[config.mk]
export PLATFORM = ihp-sg13g2
export DESIGN_NAME = bcd_ex3_seq_ctrl_flat
export DESIGN_NICKNAME = d
export VERILOG_FILES = /design/src/rtl/bcd_ex3_pkg.sv /design/src/rtl/bcd_ex3_seq_ctrl_if.sv /design/src/rtl/bcd_ex3_digit.sv /design/src/rtl/bcd_ex3_seq_ctrl.sv /design/src/flat_wrapper.sv
export SDC_FILE = /design/constraint.sdc
export NUM_CORES = 1
export LEC_CHECK = 0
export ABC_AREA = 1
export ABC_CLOCK_PERIOD_IN_PS = 1800
export BUFFER_PORTS_ARGS = -buffer_cell sg13g2_buf_4
export CORE_ASPECT_RATIO = 1.1
export CORE_UTILIZATION = 58
export DETAILED_ROUTE_END_ITERATION = 8
export PLACE_DENSITY = 0.89
export SLEW_MARGIN = 5
export SYNTH_ARGS = -nofsm -noshare
export SYNTH_HDL_FRONTEND = slang
export SYNTH_HIERARCHICAL = 1
export SYNTH_SLANG_ARGS = --single-unit
export TNS_END_PERCENT = 20
[constraint.sdc]
create_clock -name clk -period 1.8 [get_ports clk]
set_input_delay 0.36 -clock clk [delete_from_list [all_inputs] [get_ports clk]]
set_output_delay 0.36 -clock clk [all_outputs]
set_load 0.01 [all_outputs]
[src/rtl/bcd_ex3_pkg.sv]
// Shared types and constants for the BCD to excess-3 sequencer.
// Optional BCD_CHECK_EN adds an invalid-digit flag.
package bcd_ex3_pkg;

  typedef enum logic [1:0] {
    IDLE,
    CONV,
    DONE
  } state_t;

  localparam logic [3:0] EX3_OFFSET = 4'd3;
  localparam logic [3:0] BCD_MAX    = 4'd9;

  function automatic logic [3:0] ex3_of(
    input logic [3:0] d
  );
    return d + EX3_OFFSET;
  endfunction

  function automatic logic bcd_bad(
    input logic [3:0] d
  );
    return d > BCD_MAX;
  endfunction

endpackage

[src/rtl/bcd_ex3_seq_ctrl_if.sv]
// Producer/consumer handshake bundle for bcd_ex3_seq_ctrl.
// err exists only when BCD_CHECK_EN is defined.
interface bcd_ex3_seq_ctrl_if #(
  parameter int NDIG = 4
);
  logic                in_valid;
  logic                in_ready;
  logic [4*NDIG-1:0]   in_bcd;
  logic                out_valid;
  logic                out_ready;
  logic [4*NDIG-1:0]   out_ex3;
  logic                busy;
`ifdef BCD_CHECK_EN
  logic                err;

  modport slave (
    input  in_valid,
    input  in_bcd,
    input  out_ready,
    output in_ready,
    output out_valid,
    output out_ex3,
    output busy,
    output err
  );

  modport master (
    output in_valid,
    output in_bcd,
    output out_ready,
    input  in_ready,
    input  out_valid,
    input  out_ex3,
    input  busy,
    input  err
  );
`else
  modport slave (
    input  in_valid,
    input  in_bcd,
    input  out_ready,
    output in_ready,
    output out_valid,
    output out_ex3,
    output busy
  );

  modport master (
    output in_valid,
    output in_bcd,
    output out_ready,
    input  in_ready,
    input  out_valid,
    input  out_ex3,
    input  busy
  );
`endif
endinterface

[src/rtl/bcd_ex3_digit.sv]
// Single-digit BCD to excess-3 converter (add 3, carry dropped).
import bcd_ex3_pkg::*;

module bcd_ex3_digit (
  input  logic [3:0] bcd,
  output logic [3:0] ex3
);

  assign ex3 = ex3_of(bcd);

endmodule

[src/rtl/bcd_ex3_seq_ctrl.sv]
// Multi-digit BCD to excess-3 sequencer, one digit per clock, LSD first.
// Define BCD_CHECK_EN to flag operand digits above 9 on err.
import bcd_ex3_pkg::*;

module bcd_ex3_seq_ctrl #(
  parameter int NDIG = 4
) (
  input  logic clk,
  input  logic rst_n,
  bcd_ex3_seq_ctrl_if.slave bus
);

  localparam int W  = 4 * NDIG;
  localparam int IW = (NDIG > 1) ? $clog2(NDIG) : 1;
  localparam logic [IW-1:0] LAST = IW'(NDIG - 1);

  state_t          state;
  logic [IW-1:0]   idx;
  logic [W-1:0]    operand;
  logic [W-1:0]    result;
  logic            out_valid_q;
  logic            in_ready_q;
  logic            busy_q;
  logic [3:0]      cur;
  logic [3:0]      ex3;

  always_comb begin
    cur = '0;
    for (int k = 0; k < NDIG; k++) begin
      if (idx == IW'(k)) cur = operand[4*k +: 4];
    end
  end

  bcd_ex3_digit u_digit (
    .bcd (cur),
    .ex3 (ex3)
  );

`ifdef BCD_CHECK_EN
  logic err_q;

  always_ff @(posedge clk or negedge rst_n) begin
    if (!rst_n) begin
      err_q <= 1'b0;
    end else begin
      unique case (state)
        IDLE: if (bus.in_valid) err_q <= 1'b0;
        CONV: if (bcd_bad(cur)) err_q <= 1'b1;
        DONE: if (bus.out_ready) err_q <= 1'b0;
        default: err_q <= 1'b0;
      endcase
    end
  end

  assign bus.err = err_q;
`endif

  always_ff @(posedge clk or negedge rst_n) begin
    if (!rst_n) begin
      state       <= IDLE;
      idx         <= '0;
      operand     <= '0;
      result      <= '0;
      out_valid_q <= 1'b0;
      in_ready_q  <= 1'b1;
      busy_q      <= 1'b0;
    end else begin
      unique case (state)
        IDLE: begin
          if (bus.in_valid) begin
            operand    <= bus.in_bcd;
            idx        <= '0;
            in_ready_q <= 1'b0;
            busy_q     <= 1'b1;
            state      <= CONV;
          end
        end
        CONV: begin
          for (int k = 0; k < NDIG; k++) begin
            if (idx == IW'(k)) result[4*k +: 4] <= ex3;
          end
          if (idx == LAST) begin
            idx         <= '0;
            out_valid_q <= 1'b1;
            state       <= DONE;
          end else begin
            idx <= idx + IW'(1);
          end
        end
        DONE: begin
          // result is frozen here; only the consumer can release it
          if (bus.out_ready) begin
            out_valid_q <= 1'b0;
            busy_q      <= 1'b0;
            in_ready_q  <= 1'b1;
            state       <= IDLE;
          end
        end
        default: begin
          state       <= IDLE;
          out_valid_q <= 1'b0;
          busy_q      <= 1'b0;
          in_ready_q  <= 1'b1;
        end
      endcase
    end
  end

  assign bus.in_ready  = in_ready_q;
  assign bus.out_valid = out_valid_q;
  assign bus.out_ex3   = result;
  assign bus.busy      = busy_q;

endmodule

[src/flat_wrapper.sv]
// flat-port wrapper written by rule: the top's interface ports become plain ports
module bcd_ex3_seq_ctrl_flat 
#(
  parameter int NDIG = 4
)
  (clk, rst_n, bus_in_valid, bus_in_bcd, bus_out_ready, bus_in_ready, bus_out_valid, bus_out_ex3, bus_busy);
  bcd_ex3_seq_ctrl_if #(.NDIG(NDIG)) bus_i ();
  input  logic clk;
  input  logic rst_n;
  input wire logic [$bits(bus_i.in_valid)-1:0] bus_in_valid;
  input wire logic [$bits(bus_i.in_bcd)-1:0] bus_in_bcd;
  input wire logic [$bits(bus_i.out_ready)-1:0] bus_out_ready;
  output wire logic [$bits(bus_i.in_ready)-1:0] bus_in_ready;
  output wire logic [$bits(bus_i.out_valid)-1:0] bus_out_valid;
  output wire logic [$bits(bus_i.out_ex3)-1:0] bus_out_ex3;
  output wire logic [$bits(bus_i.busy)-1:0] bus_busy;
  assign bus_i.in_valid = bus_in_valid;
  assign bus_i.in_bcd = bus_in_bcd;
  assign bus_i.out_ready = bus_out_ready;
  assign bus_in_ready = bus_i.in_ready;
  assign bus_out_valid = bus_i.out_valid;
  assign bus_out_ex3 = bus_i.out_ex3;
  assign bus_busy = bus_i.busy;
  bcd_ex3_seq_ctrl #(.NDIG(NDIG)) u_core (.clk(clk), .rst_n(rst_n), .bus(bus_i));
endmodule
==> run summary, run 1 <==
R2R Setup Slk = 590 ps
Hold Crit Depth = 2
sequential fraction of the synthesis area = 0.614
ranking of synthesized cells by area = dfrbpq_1 (61%), nand2_1 (8.9%), mux2_2 (5.8%)
top-count cell post-synth = dfrbpq_1
leading register cell type out of synthesis = dfrbpq_1
largest net degree at the start of global routing = 9
DR iter-0 viols = 59
Worst Max-Slew Pin Slew = 232 ps
fin crit share = 0.675
worst vdd ir = 0.0158 V
HP Start = u_core/bus.in_ready$_DFFE_PN1P_
post-route setup slack = 586 ps
Sw Ratio = 0.275
clock share of power = 0.102
CP arrival = 1290 ps
Clock Sinks = 39
XOR/XNOR Fraction of Synth Area = 0.00933
PwrDens = 923 nW/um^2
vias per cell = 5.93
multiplexer share of the synthesized area = 0.0985
crit path capture type = register
Worst-Skew Late Latency = 210 ps
worst reg2reg path startpoint = u_core/idx[0]$_DFFE_PN0P_
storage element area = 1910 sq um
CTS tree = done
Die Wd = 105 microns
hpwl dp = 4210 microns
Gate power share = 0.346
Placer Congestion = 0.517
Final setup violation count = 0
Filler cells = 204
Rel. slew slack = 0.908
root buf cell = buf_4
post-synth top area cell = dfrbpq_1
Hold Path End = u_core/bus.in_ready$_DFFE_PN1P_
Hold Fails Final Rpt = 0
Compound-Gate Fraction of Synth Area = 0.0629
Rows = 19
clk slew on worst S/H paths = 40 ps
switching pwr = 0.000964 W
setup tns final = 0 ps
status = complete, no violations
CP startpoint kind = register
most frequent cells after synthesis = dfrbpq_1 (39), nand2_1 (38), o21ai_1 (18)
footprint of the multi-input gates = 1050 sq um
num ports = 39
nets@finish = 232
Synth Net Count = 176
DP Area = 3660 sq um
CTS H-tree depth = 3
Tmin final = 1210 ps
slowest CP cell = dfrbpq_1
pins over their fanout limit = 0
share of cells above drive strength 1 = 0.332
initial core utilization = 0.627
warnings from Yosys = 5
worst slack, placed = 616 ps
P_leak = 104 nW
total CTS buffers = 9
die area = 11700 sq um
Worst Skew = 3.12 ps
post-synthesis register bit count = 39
first-pass GRT wire length = 8240 microns
vias in the first global route = 1270
largest family of logic cells by synthesized area = simple AND/OR/NAND/NOR gates
Detail Route Antenna Nets = 0
Max Clk Rate = 824 MHz
post-synthesis simple-gate area fraction = 0.168
Final Hold Slack = 292 ps
Crit path buffers/inverters = 2
Syn Area/Cell = 19.9 sq um
Final Max Slew Viols = 0
Diodes inserted = 0
RSZ-0062 raised after global routing = false
fin util = 0.765
hold_buf cts = 0
Setup Buffers After CTS = 0
Crit path largest cell delay = 230 ps
Crit path max-delay family = simple AND/OR/NAND/NOR gates
DR vias = 1252
Routed WL per cell = 24.6 microns
Worst Path Max Fanout = 6
IO buf count = 38
HP Class = register to register
CTS max path bufs = 2
drt pass-1 iters = 4
TAP cells = 0
Max-Cap Viols = 0
Syn Inst Count = 156
R2R Path End = u_core/bus.out_ex3[11]$_DFFE_PN0P_
Die Ht = 112 microns
Synth cell types = 19
number of remaining DRC errors = 0
share of the synthesized area in the top cell type = 0.614
total wire length = 5180 microns
Worst Path Required = 1880 ps
P&R area growth vs syn = 22.0%
initial antenna violation count = 0
critical path type = register to register
Mapped Area = 3110 sq um
# resized after CTS = 0
Power Internal = 0.00254 W
Post-Layout Inst Area = 3800 sq um
Core Area = 4960 sq um
CP cell instances = inv_1 > nor2_2 > a22oi_1 > nand3_1 > nor2_2 > nor3_1 > nor2_1 > inv_1 > o21ai_1
share of total power in sequential cells = 0.552
worst reg2reg path depth = 9
total track usage = 0.0661
gr ovfl total = 0
==> through the flow <==
stage                     instances  total power, W
after floorplan                 156         0.00272
after CTS                       211         0.00353
after global placement          201         0.00311
after detailed placement        201         0.00316
after global routing            211         0.00372
final                           211         0.00350
==> sequential cells by signal (all words and copies together), names as in the netlist <==
name and count:
u_core/bus.out_valid 1, u_core/bus.out_ex3 16, u_core/bus.in_ready 1, u_core/idx 2
u_core/operand 16, u_core/state 2, u_core/bus.busy 1
==> power groups by stage <==
stage          sequential (W)  clock, W  combinational (W)
6_report              0.00193  0.000359            0.00121
5_1_grt               0.00197  0.000399            0.00135
2_1_floorplan         0.00193         0           0.000794
3_5_place_dp          0.00195         0            0.00121
4_1_cts               0.00194  0.000369            0.00122
3_3_place_gp          0.00194         0            0.00117
==> cell type report <==
class / count / share of cell area
Clock buffer: 9 / 0.0344
Clock inverter: 1 / 0.00143
Inverter: 14 / 0.0206
Multi-Input combinational cell: 101 / 0.278
Sequential cell: 39 / 0.503
Timing Repair Buffer: 47 / 0.163
==> metal layers <==
layer	global-route usage	vias up	wire [microns]	part of all wire
Metal5	0	-	0	0
Metal4	0	0	133	0.026
Metal3	0.101	24	2270	0.44
Metal2	0.172	572	2780	0.54
Metal1	-	656	-	-
==> kinds of logic (layout without fill, tap and decap cells) <==
kind of cell	Yosys count	count (layout)
buffers and inverters	16	71
muxes	16	16
and+or+nand+nor	62	62
xor gates and xnor gates	2	2
AOI/OAI and AO/OA	21	21
DFF	39	39
==> worst reg2reg max path: cells and delay by family, from the launching register on <==
kind	cells	stage delay (ps)
flops	1	230
buf+inv	2	140
simple gates	5	490
compound gates	2	220
==> placed cells by master (no fill, tap or decap), types with 2 or more instances in the layout <==
cell / synthesis / final
nand2b_1: 2 / 2
nor2b_2: 3 / 3
a22oi_1: 3 / 3
xnor2_1: 2 / 2
dfrbpq_1: 39 / 39
buf_4: 0 / 47
nand2_1: 38 / 38
o21ai_1: 18 / 18
nand3_1: 6 / 6
mux2_2: 9 / 9
inv_1: 13 / 14
nand2_2: 5 / 5
nor2_2: 5 / 5
buf_1: 0 / 9
mux2_1: 7 / 7
==> worst max-delay path by stage <==
stage | from | to | slack, ps | depth (start not counted)
final | u_core/idx[0]$_DFFE_PN0P_ | u_core/bus.out_ex3[11]$_DFFE_PN0P_ | 590 | 9
after global routing | u_core/idx[0]$_DFFE_PN0P_ | u_core/bus.out_ex3[11]$_DFFE_PN0P_ | 470 | 9
after CTS | u_core/idx[0]$_DFFE_PN0P_ | u_core/bus.out_ex3[11]$_DFFE_PN0P_ | 610 | 9
after detailed placement | u_core/idx[1]$_DFFE_PN0P_ | u_core/bus.out_ex3[11]$_DFFE_PN0P_ | 620 | 8
after global placement | u_core/idx[0]$_DFFE_PN0P_ | u_core/bus.out_ex3[3]$_DFFE_PN0P_ | 710 | 9
after floorplan | u_core/idx[0]$_DFFE_PN0P_ | u_core/bus.out_ex3[14]$_DFFE_PN0P_ | 770 | 8
Power figures use the tool's default switching activity.
==> run 2, diff against run 1 <==
--- a/config.mk
+++ b/config.mk
@@ -6,12 +6,12 @@
 export NUM_CORES = 1
 export LEC_CHECK = 0
 export ABC_AREA = 1
-export ABC_CLOCK_PERIOD_IN_PS = 1800
+export ABC_CLOCK_PERIOD_IN_PS = 1000
 export BUFFER_PORTS_ARGS = -buffer_cell sg13g2_buf_4
 export CORE_ASPECT_RATIO = 1.1
-export CORE_UTILIZATION = 58
+export CORE_UTILIZATION = 48
 export DETAILED_ROUTE_END_ITERATION = 8
-export PLACE_DENSITY = 0.89
+export PLACE_DENSITY = 0.79
 export SLEW_MARGIN = 5
 export SYNTH_ARGS = -nofsm -noshare
 export SYNTH_HDL_FRONTEND = slang
==> constraint.sdc (replaced) <==
create_clock -name clk -period 1 [get_ports clk]
set_input_delay 0.2 -clock clk [delete_from_list [all_inputs] [get_ports clk]]
set_output_delay 0.2 -clock clk [all_outputs]
set_load 0.01 [all_outputs]
==> run summary, run 2 (synthesis gave the netlist of run 1 again) <==
post-route setup slack = -76.0 ps (was 586 ps)
PwrDens = 1670 nW/um^2 (was 923 nW/um^2)
Worst Skew = 5.02 ps (was 3.12 ps)
initial antenna violation count = 0 (unchanged)
Detail Route Antenna Nets = 0 (unchanged)
Max Clk Rate = 929 MHz (was 824 MHz)
hold_buf cts = 0 (unchanged)
CTS max path bufs = 2 (unchanged)
hpwl dp = 4150 microns (was 4210 microns)
Die Ht = 119 microns (was 112 microns)
first-pass GRT wire length = 8580 microns (was 8240 microns)
worst vdd ir = 0.0250 V (was 0.0158 V)
Metal2 wire length = 2860 microns (was 2780 microns)
status = finished, violations left (was complete, no violations)
Rel. slew slack = 0.911 (was 0.908)
Worst-Skew Late Latency = 230 ps (was 210 ps)
Worst Max-Slew Pin Slew = 222 ps (was 232 ps)
drt pass-1 iters = 4 (unchanged)
gr ovfl total = 0 (unchanged)
share of cells above drive strength 1 = 0.368 (was 0.332)
Hold Fails Final Rpt = 0 (unchanged)
HP Class = input pin to register (was register to register)
CTS tree = done (unchanged)
switching pwr = 0.00186 W (was 0.000964 W)
nets@finish = 243 (was 232)
total power = 0.00663 W (was 0.00350 W)
CP cell instances = nor2b_2 > a22oi_1 > nand3_1 > nor2_2 > nor3_2 > nor2_2 > inv_2 > o21ai_1 (was inv_1 > nor2_2 > a22oi_1 > nand3_1 > nor2_2 > nor3_1 > nor2_1 > inv_1 > o21ai_1)
fin crit share = 1.08 (was 0.675)
P_leak = 162 nW (was 104 nW)
pins over their fanout limit = 0 (unchanged)
largest net degree at the start of global routing = 9 (unchanged)
Die Wd = 112 microns (was 105 microns)
RSZ-0062 raised after global routing = true (was false)
Worst Path Required = 1090 ps (was 1880 ps)
TAP cells = 0 (unchanged)
Filler cells = 288 (was 204)
Diodes inserted = 0 (unchanged)
CP arrival = 1170 ps (was 1290 ps)
CP dominant cell by count = nor2_2
initial core utilization = 0.514 (was 0.627)
num ports = 39 (unchanged)
most common cell after layout, fill and taps aside = buf_4 (unchanged)
WL Metal4 = 52 microns (was 133 microns)
total CTS buffers = 9 (unchanged)
total track usage = 0.0595 (was 0.0661)
P&R area growth vs syn = 27.6% (was 22.0%)
die area = 13400 sq um (was 11700 sq um)
slowest CP cell = dfrbpq_2 (was dfrbpq_1)
Sw Ratio = 0.281 (was 0.275)
Gate power share = 0.363 (was 0.346)
root buf cell = buf_4 (unchanged)
total wire length = 5300 microns (was 5180 microns)
Final setup violation count = 13 (was 0)
critical path type = register to register (unchanged)
Core Area = 6060 sq um (was 4960 sq um)
CTS H-tree depth = 3 (unchanged)
Rows = 21 (was 19)
DR vias = 1279 (was 1252)
vias in the first global route = 1383 (was 1270)
share of total power in sequential cells = 0.523 (was 0.552)
number of remaining DRC errors = 0 (unchanged)
Max-Cap Viols = 0 (unchanged)
Worst Path Max Fanout = 5 (was 6)
Routed WL per cell = 23.2 microns (was 24.6 microns)
Tmin final = 1080 ps (was 1210 ps)
failing checks = negative setup slack
Clock Sinks = 39 (unchanged)
DR WL Metal3 = 2390 microns (was 2270 microns)
Final Max Slew Viols = 0 (unchanged)
clock share of power = 0.113 (was 0.102)
Placer Congestion = 0.495 (was 0.517)
vias per cell = 5.61 (was 5.93)
clk slew on worst S/H paths = 40 ps (about the same)
IO buf count = 38 (unchanged)
Crit path largest cell delay = 210 ps (was 230 ps)
crit path capture type = register (unchanged)
CP startpoint kind = register (unchanged)
Post-Layout Inst Area = 3970 sq um (was 3800 sq um)
DR iter-0 viols = 54 (was 59)
DP Area = 3760 sq um (was 3660 sq um)
commonest cells after routing, fill and taps aside = buf_4 (48), nand2_1 (38), dfrbpq_1 (37), buf_1 (21), o21ai_1 (18) (was buf_4 (47), dfrbpq_1 (39), nand2_1 (38), o21ai_1 (18), inv_1 (14))
Power Internal = 0.00477 W (was 0.00254 W)
## run 2: cell types whose count changed in the layout (fill, tap and decap cells not counted), moves of 2 or more
cell and change:
inv_2 +5, dfrbpq_2 +2, dfrbpq_1 -2, buf_1 +12
inv_1 -5, buf_2 +3
## run 2: power by group through the flow
stage	clock network (W)	registers [W]	logic, W
6_report	0.000752	0.00347	0.00241
5_1_grt	0.000824	0.00354	0.00264
4_1_cts	0.000764	0.00349	0.00239
3_5_place_dp	0	0.00351	0.00231
3_3_place_gp	0	0.00349	0.00224
2_1_floorplan	0	0.00348	0.00144
## run 2: final timing paths
check	from	to	slack, ps	cells after the start
setup / recovery	u_core/idx[1]$_DFFE_PN0P_	u_core/bus.out_ex3[7]$_DFFE_PN0P_	-80	8
hold / removal	bus_in_bcd[2]	u_core/operand[2]$_DFFE_PN0P_	160	2
setup reg to reg	u_core/idx[1]$_DFFE_PN0P_	u_core/bus.out_ex3[7]$_DFFE_PN0P_	-80	8
hold reg to reg	u_core/bus.out_ex3[15]$_DFFE_PN0P_	u_core/bus.out_ex3[15]$_DFFE_PN0P_	290	2
max in group asynchronous	rst_n	u_core/operand[10]$_DFFE_PN0P_	510	2
min in group asynchronous	rst_n	u_core/operand[11]$_DFFE_PN0P_	190	1
## run 2: layer usage
metal   share of wire  up-vias  track usage
Metal1              -      686            -
Metal2           0.54      583        0.154
Metal3           0.45       10       0.0920
Metal4         0.0098        0            0
Metal5              0        -            0
## run 2: worst max-delay path: cells and delay by family (launching register included)
family          cells  cell delay, ps
simple gates        5             480
flops               1             210
compound gates      2             190
buf+inv             1              60
## run 2: what timing repair did
item,4_1_cts,5_1_grt
setup buffers,2,0
pin swaps,13,2
resized for setup,4,2
setup endpoints to repair,13,16
## run 2: cell type report
| cell class | instances | area (sq um) | share of cell area |
|---|---|---|---|
| timing repair buffer | 58 | 726 | 0.183 |
| clock inverter | 1 | 5.44 | 0.00137 |
| multi-input combinational | 101 | 1070 | 0.268 |
| inverter | 14 | 87.1 | 0.0219 |
| clock buffer | 15 | 174 | 0.0439 |
| sequential | 39 | 1910 | 0.482 |
## run 2: metrics by stage
stage                     hold slack, ps  setup TNS, ps  std cells  setup slack [ps]  utilization
after global placement               278           -336        210             -53.8        0.621
after detailed placement             284           -674        210             -94.4        0.621
after global routing                 142          -1850        228              -161        0.656
after CTS                            153           -532        228             -62.4        0.655
final                                159           -656        228             -76.0        0.656
after floorplan                      266              0        156             0.581            -
==> run 3, diff against run 2 <==
--- a/config.mk
+++ b/config.mk
@@ -9,12 +9,11 @@
 export ABC_CLOCK_PERIOD_IN_PS = 1000
 export BUFFER_PORTS_ARGS = -buffer_cell sg13g2_buf_4
 export CORE_ASPECT_RATIO = 1.1
-export CORE_UTILIZATION = 48
+export CORE_UTILIZATION = 49
 export DETAILED_ROUTE_END_ITERATION = 8
-export PLACE_DENSITY = 0.79
+export PLACE_DENSITY = 0.8
 export SLEW_MARGIN = 5
 export SYNTH_ARGS = -nofsm -noshare
 export SYNTH_HDL_FRONTEND = slang
-export SYNTH_HIERARCHICAL = 1
 export SYNTH_SLANG_ARGS = --single-unit
 export TNS_END_PERCENT = 20
==> run summary, run 3 <==
CP arrival = 1120 ps (was 1170 ps)
Mapped Area = 3240 sq um (was 3110 sq um)
number of remaining DRC errors = 0 (unchanged)
Worst Max-Slew Pin Slew = 206 ps (was 222 ps)
Filler cells = 319 (was 288)
Syn Area/Cell = 17.8 sq um (was 19.9 sq um)
Placer Congestion = 0.474 (was 0.495)
largest net degree at the start of global routing = 9 (unchanged)
Final Max Slew Viols = 0 (unchanged)
leading register cell type out of synthesis = dfrbpq_1 (unchanged)
Synth cell types = 20 (was 19)
Routed WL per cell = 20.9 microns (was 23.2 microns)
most frequent cells after synthesis = dfrbpq_1 (39), nand2_1 (22), nor2_1 (20) (was dfrbpq_1 (39), nand2_1 (38), o21ai_1 (18))
gr ovfl total = 0 (unchanged)
commonest cells after routing, fill and taps aside = buf_4 (47), dfrbpq_1 (37), buf_1 (23), inv_1 (19), nor2_1 (19) (was buf_4 (48), nand2_1 (38), dfrbpq_1 (37), buf_1 (21), o21ai_1 (18))
P_leak = 167 nW (was 162 nW)
warnings from Yosys = 1 (was 5)
Hold Fails Final Rpt = 0 (unchanged)
RSZ-0062 raised after global routing = true (unchanged)
initial core utilization = 0.507 (was 0.514)
failing checks = negative setup slack (unchanged)
hpwl dp = 4380 microns (was 4150 microns)
Diodes inserted = 0 (unchanged)
fin crit share = 1.01 (was 1.08)
critical path depth = 8 (unchanged)
Rows = 22 (was 21)
DR iter-0 viols = 59 (was 54)
switching pwr = 0.00187 W (was 0.00186 W)
num ports = 39 (unchanged)
TAP cells = 0 (unchanged)
Crit path max-delay family = buffers and inverters (was simple AND/OR/NAND/NOR gates)
Power Internal = 0.00473 W (was 0.00477 W)
CP startpoint kind = register (unchanged)
worst reg2reg path depth = 8 (unchanged)
crit path capture type = register (unchanged)
PwrDens = 1580 nW/um^2 (was 1670 nW/um^2)
initial antenna violation count = 0 (unchanged)
Rel. slew slack = 0.918 (was 0.911)
die area = 13500 sq um (was 13400 sq um)
Worst Skew = 4.06 ps (was 5.02 ps)
total track usage = 0.0609 (was 0.0595)
CTS H-tree depth = 3 (unchanged)
status = finished, violations left (unchanged)
HP Class = input pin to register (unchanged)
most common cell after layout, fill and taps aside = buf_4 (unchanged)
IO buf count = 38 (unchanged)
P&R area growth vs syn = 29.3% (was 27.6%)
total wire length = 5390 microns (was 5300 microns)
vias in the first global route = 1493 (was 1383)
critical path type = register to register (unchanged)
total power = 0.00660 W (was 0.00663 W)
CP cell instances = nor2_2 > buf_2 > buf_2 > inv_4 > nor2_2 > buf_1 > nand3_1 > nand2_1 (was nor2b_2 > a22oi_1 > nand3_1 > nor2_2 > nor3_2 > nor2_2 > inv_2 > o21ai_1)
Syn Inst Count = 182 (was 156)
Crit path largest cell delay = 230 ps (was 210 ps)
Max Clk Rate = 988 MHz (was 929 MHz)
Synth Net Count = 202 (was 176)
Final setup violation count = 1 (was 13)
Max-Cap Viols = 0 (unchanged)
Worst-Skew Late Latency = 220 ps (was 230 ps)
ranking of synthesized cells by area = dfrbpq_1 (59%), mux2_1 (6.7%), nand2_1 (4.9%) (was dfrbpq_1 (61%), nand2_1 (8.9%), mux2_2 (5.8%))
Tmin final = 1010 ps (was 1080 ps)
Sw Ratio = 0.283 (was 0.281)
CTS tree = done (unchanged)
drt pass-1 iters = 4 (unchanged)
Worst Path Required = 1110 ps (was 1090 ps)
clock share of power = 0.099 (was 0.113)
total CTS buffers = 9 (unchanged)
Final Hold Slack = 149 ps (was 159 ps)
share of the synthesized area in the top cell type = 0.590 (was 0.614)
post-route setup slack = -12.2 ps (was -76.0 ps)
nets@finish = 279 (was 243)
Die Wd = 113 microns (was 112 microns)
top-count cell post-synth = dfrbpq_1 (unchanged)
Worst Path Max Fanout = 6 (was 5)
first-pass GRT wire length = 8850 microns (was 8580 microns)
sequential fraction of the synthesis area = 0.590 (was 0.614)
Die Ht = 120 microns (was 119 microns)
worst vdd ir = 0.0108 V (was 0.0250 V)
Clock Sinks = 39 (unchanged)
Core Area = 6390 sq um (was 6060 sq um)
Crit path buffers/inverters = 4 (was 1)
slowest CP cell = dfrbpq_2 (unchanged)
Hold Crit Depth = 3 (was 2)
post-synth top area cell = dfrbpq_1 (unchanged)
share of cells above drive strength 1 = 0.310 (was 0.368)
Gate power share = 0.377 (was 0.363)
clk slew on worst S/H paths = 40 ps (about the same)
Detail Route Antenna Nets = 0 (unchanged)
DR vias = 1392 (was 1279)
vias per cell = 5.40 (was 5.61)
post-synthesis register bit count = 39 (unchanged)
share of total power in sequential cells = 0.525 (was 0.523)
root buf cell = buf_4 (unchanged)
hold_buf cts = 0 (unchanged)
CTS max path bufs = 2 (unchanged)
pins over their fanout limit = 0 (unchanged)
==> run 3: cell count changes after synthesis, moves of 3 or more <==
cell / change
a21oi_1: +15
a22oi_1: -3
inv_1: +6
mux2_1: +5
mux2_2: -9
nand2_1: -16
nand3_1: +10
nor2_1: +19
nor2b_2: -3
nor3_1: +3
o21ai_1: -3
==> run 3: cell families after synthesis <==
family | synth area share
multiplexers | 0.0672
flip-flops | 0.590
AND/OR/NAND/NOR | 0.186
buffers and inverters | 0.0689
XOR/XNOR | 0.00448
AO/OA/AOI/OAI | 0.0840
==> run 3: cell type report <==
cell class / count / area [sq um] / area share
clock buffer: 9 / 131 / 0.0312
clock inverter: 1 / 5.44 / 0.00130
inverter: 22 / 134 / 0.0320
multi-input combinational: 116 / 1140 / 0.272
sequential: 39 / 1910 / 0.457
timing repair buffer: 71 / 867 / 0.207
==> run 3: power groups by stage <==
stage               logic, W  registers [W]  clock network (W)
floorplan            0.00146        0.00343                  0
global placement     0.00224        0.00345                  0
detailed placement   0.00228        0.00347                  0
CTS                  0.00229        0.00346           0.000675
global route         0.00278        0.00353           0.000721
finish               0.00248        0.00346           0.000652
==> run 3: worst paths after layout <==
kind,startpoint,to,slack (ps)
max,u_core.idx[1]$_DFFE_PN0P_,u_core.bus.out_ex3[3]$_DFFE_PN0P_,-10
min,bus_in_bcd[10],u_core.operand[10]$_DFFE_PN0P_,150
max reg2reg,u_core.idx[1]$_DFFE_PN0P_,u_core.bus.out_ex3[3]$_DFFE_PN0P_,-10
min reg2reg,u_core.bus.out_ex3[11]$_DFFE_PN0P_,u_core.bus.out_ex3[11]$_DFFE_PN0P_,300
max in group asynchronous,rst_n,u_core.operand[8]$_DFFE_PN0P_,540
min in group asynchronous,rst_n,u_core.bus.out_ex3[1]$_DFFE_PN0P_,280
==> run 3: routing by layer <==
layer   GRT usage  routed length (microns)
Metal2      0.161                     3140
Metal3     0.0917                     2150
Metal4          0                      103
Metal5          0                        0
==> run 3: per-stage QoR <==
step / cells / instance area, sq um / TNS, ps / utilization / worst slack (ps)
global route: 258 / 4190 / -569 / 0.656 / -71.4
finish: 258 / 4190 / -12.2 / 0.656 / -12.2
floorplan: 182 / 3240 / 0 / - / 68.2
CTS: 254 / 4070 / 0 / 0.638 / 13.3
global placement: 244 / 3930 / -91.1 / 0.616 / -22.5
detailed placement: 244 / 3930 / -375 / 0.616 / -69.8
==> run 3: timing repair <==
action	in CTS	in global routing
resized for setup	3	15
endpoints found under the setup margin	12	21
pin swaps	0	9
setup buffers	0	4
==> run 3: worst reg2reg max path, delay by kind of cell (launching register included) <==
kind	cells	stage delay, ps
flops	1	230
buf+inv	4	340
simple gates	4	330
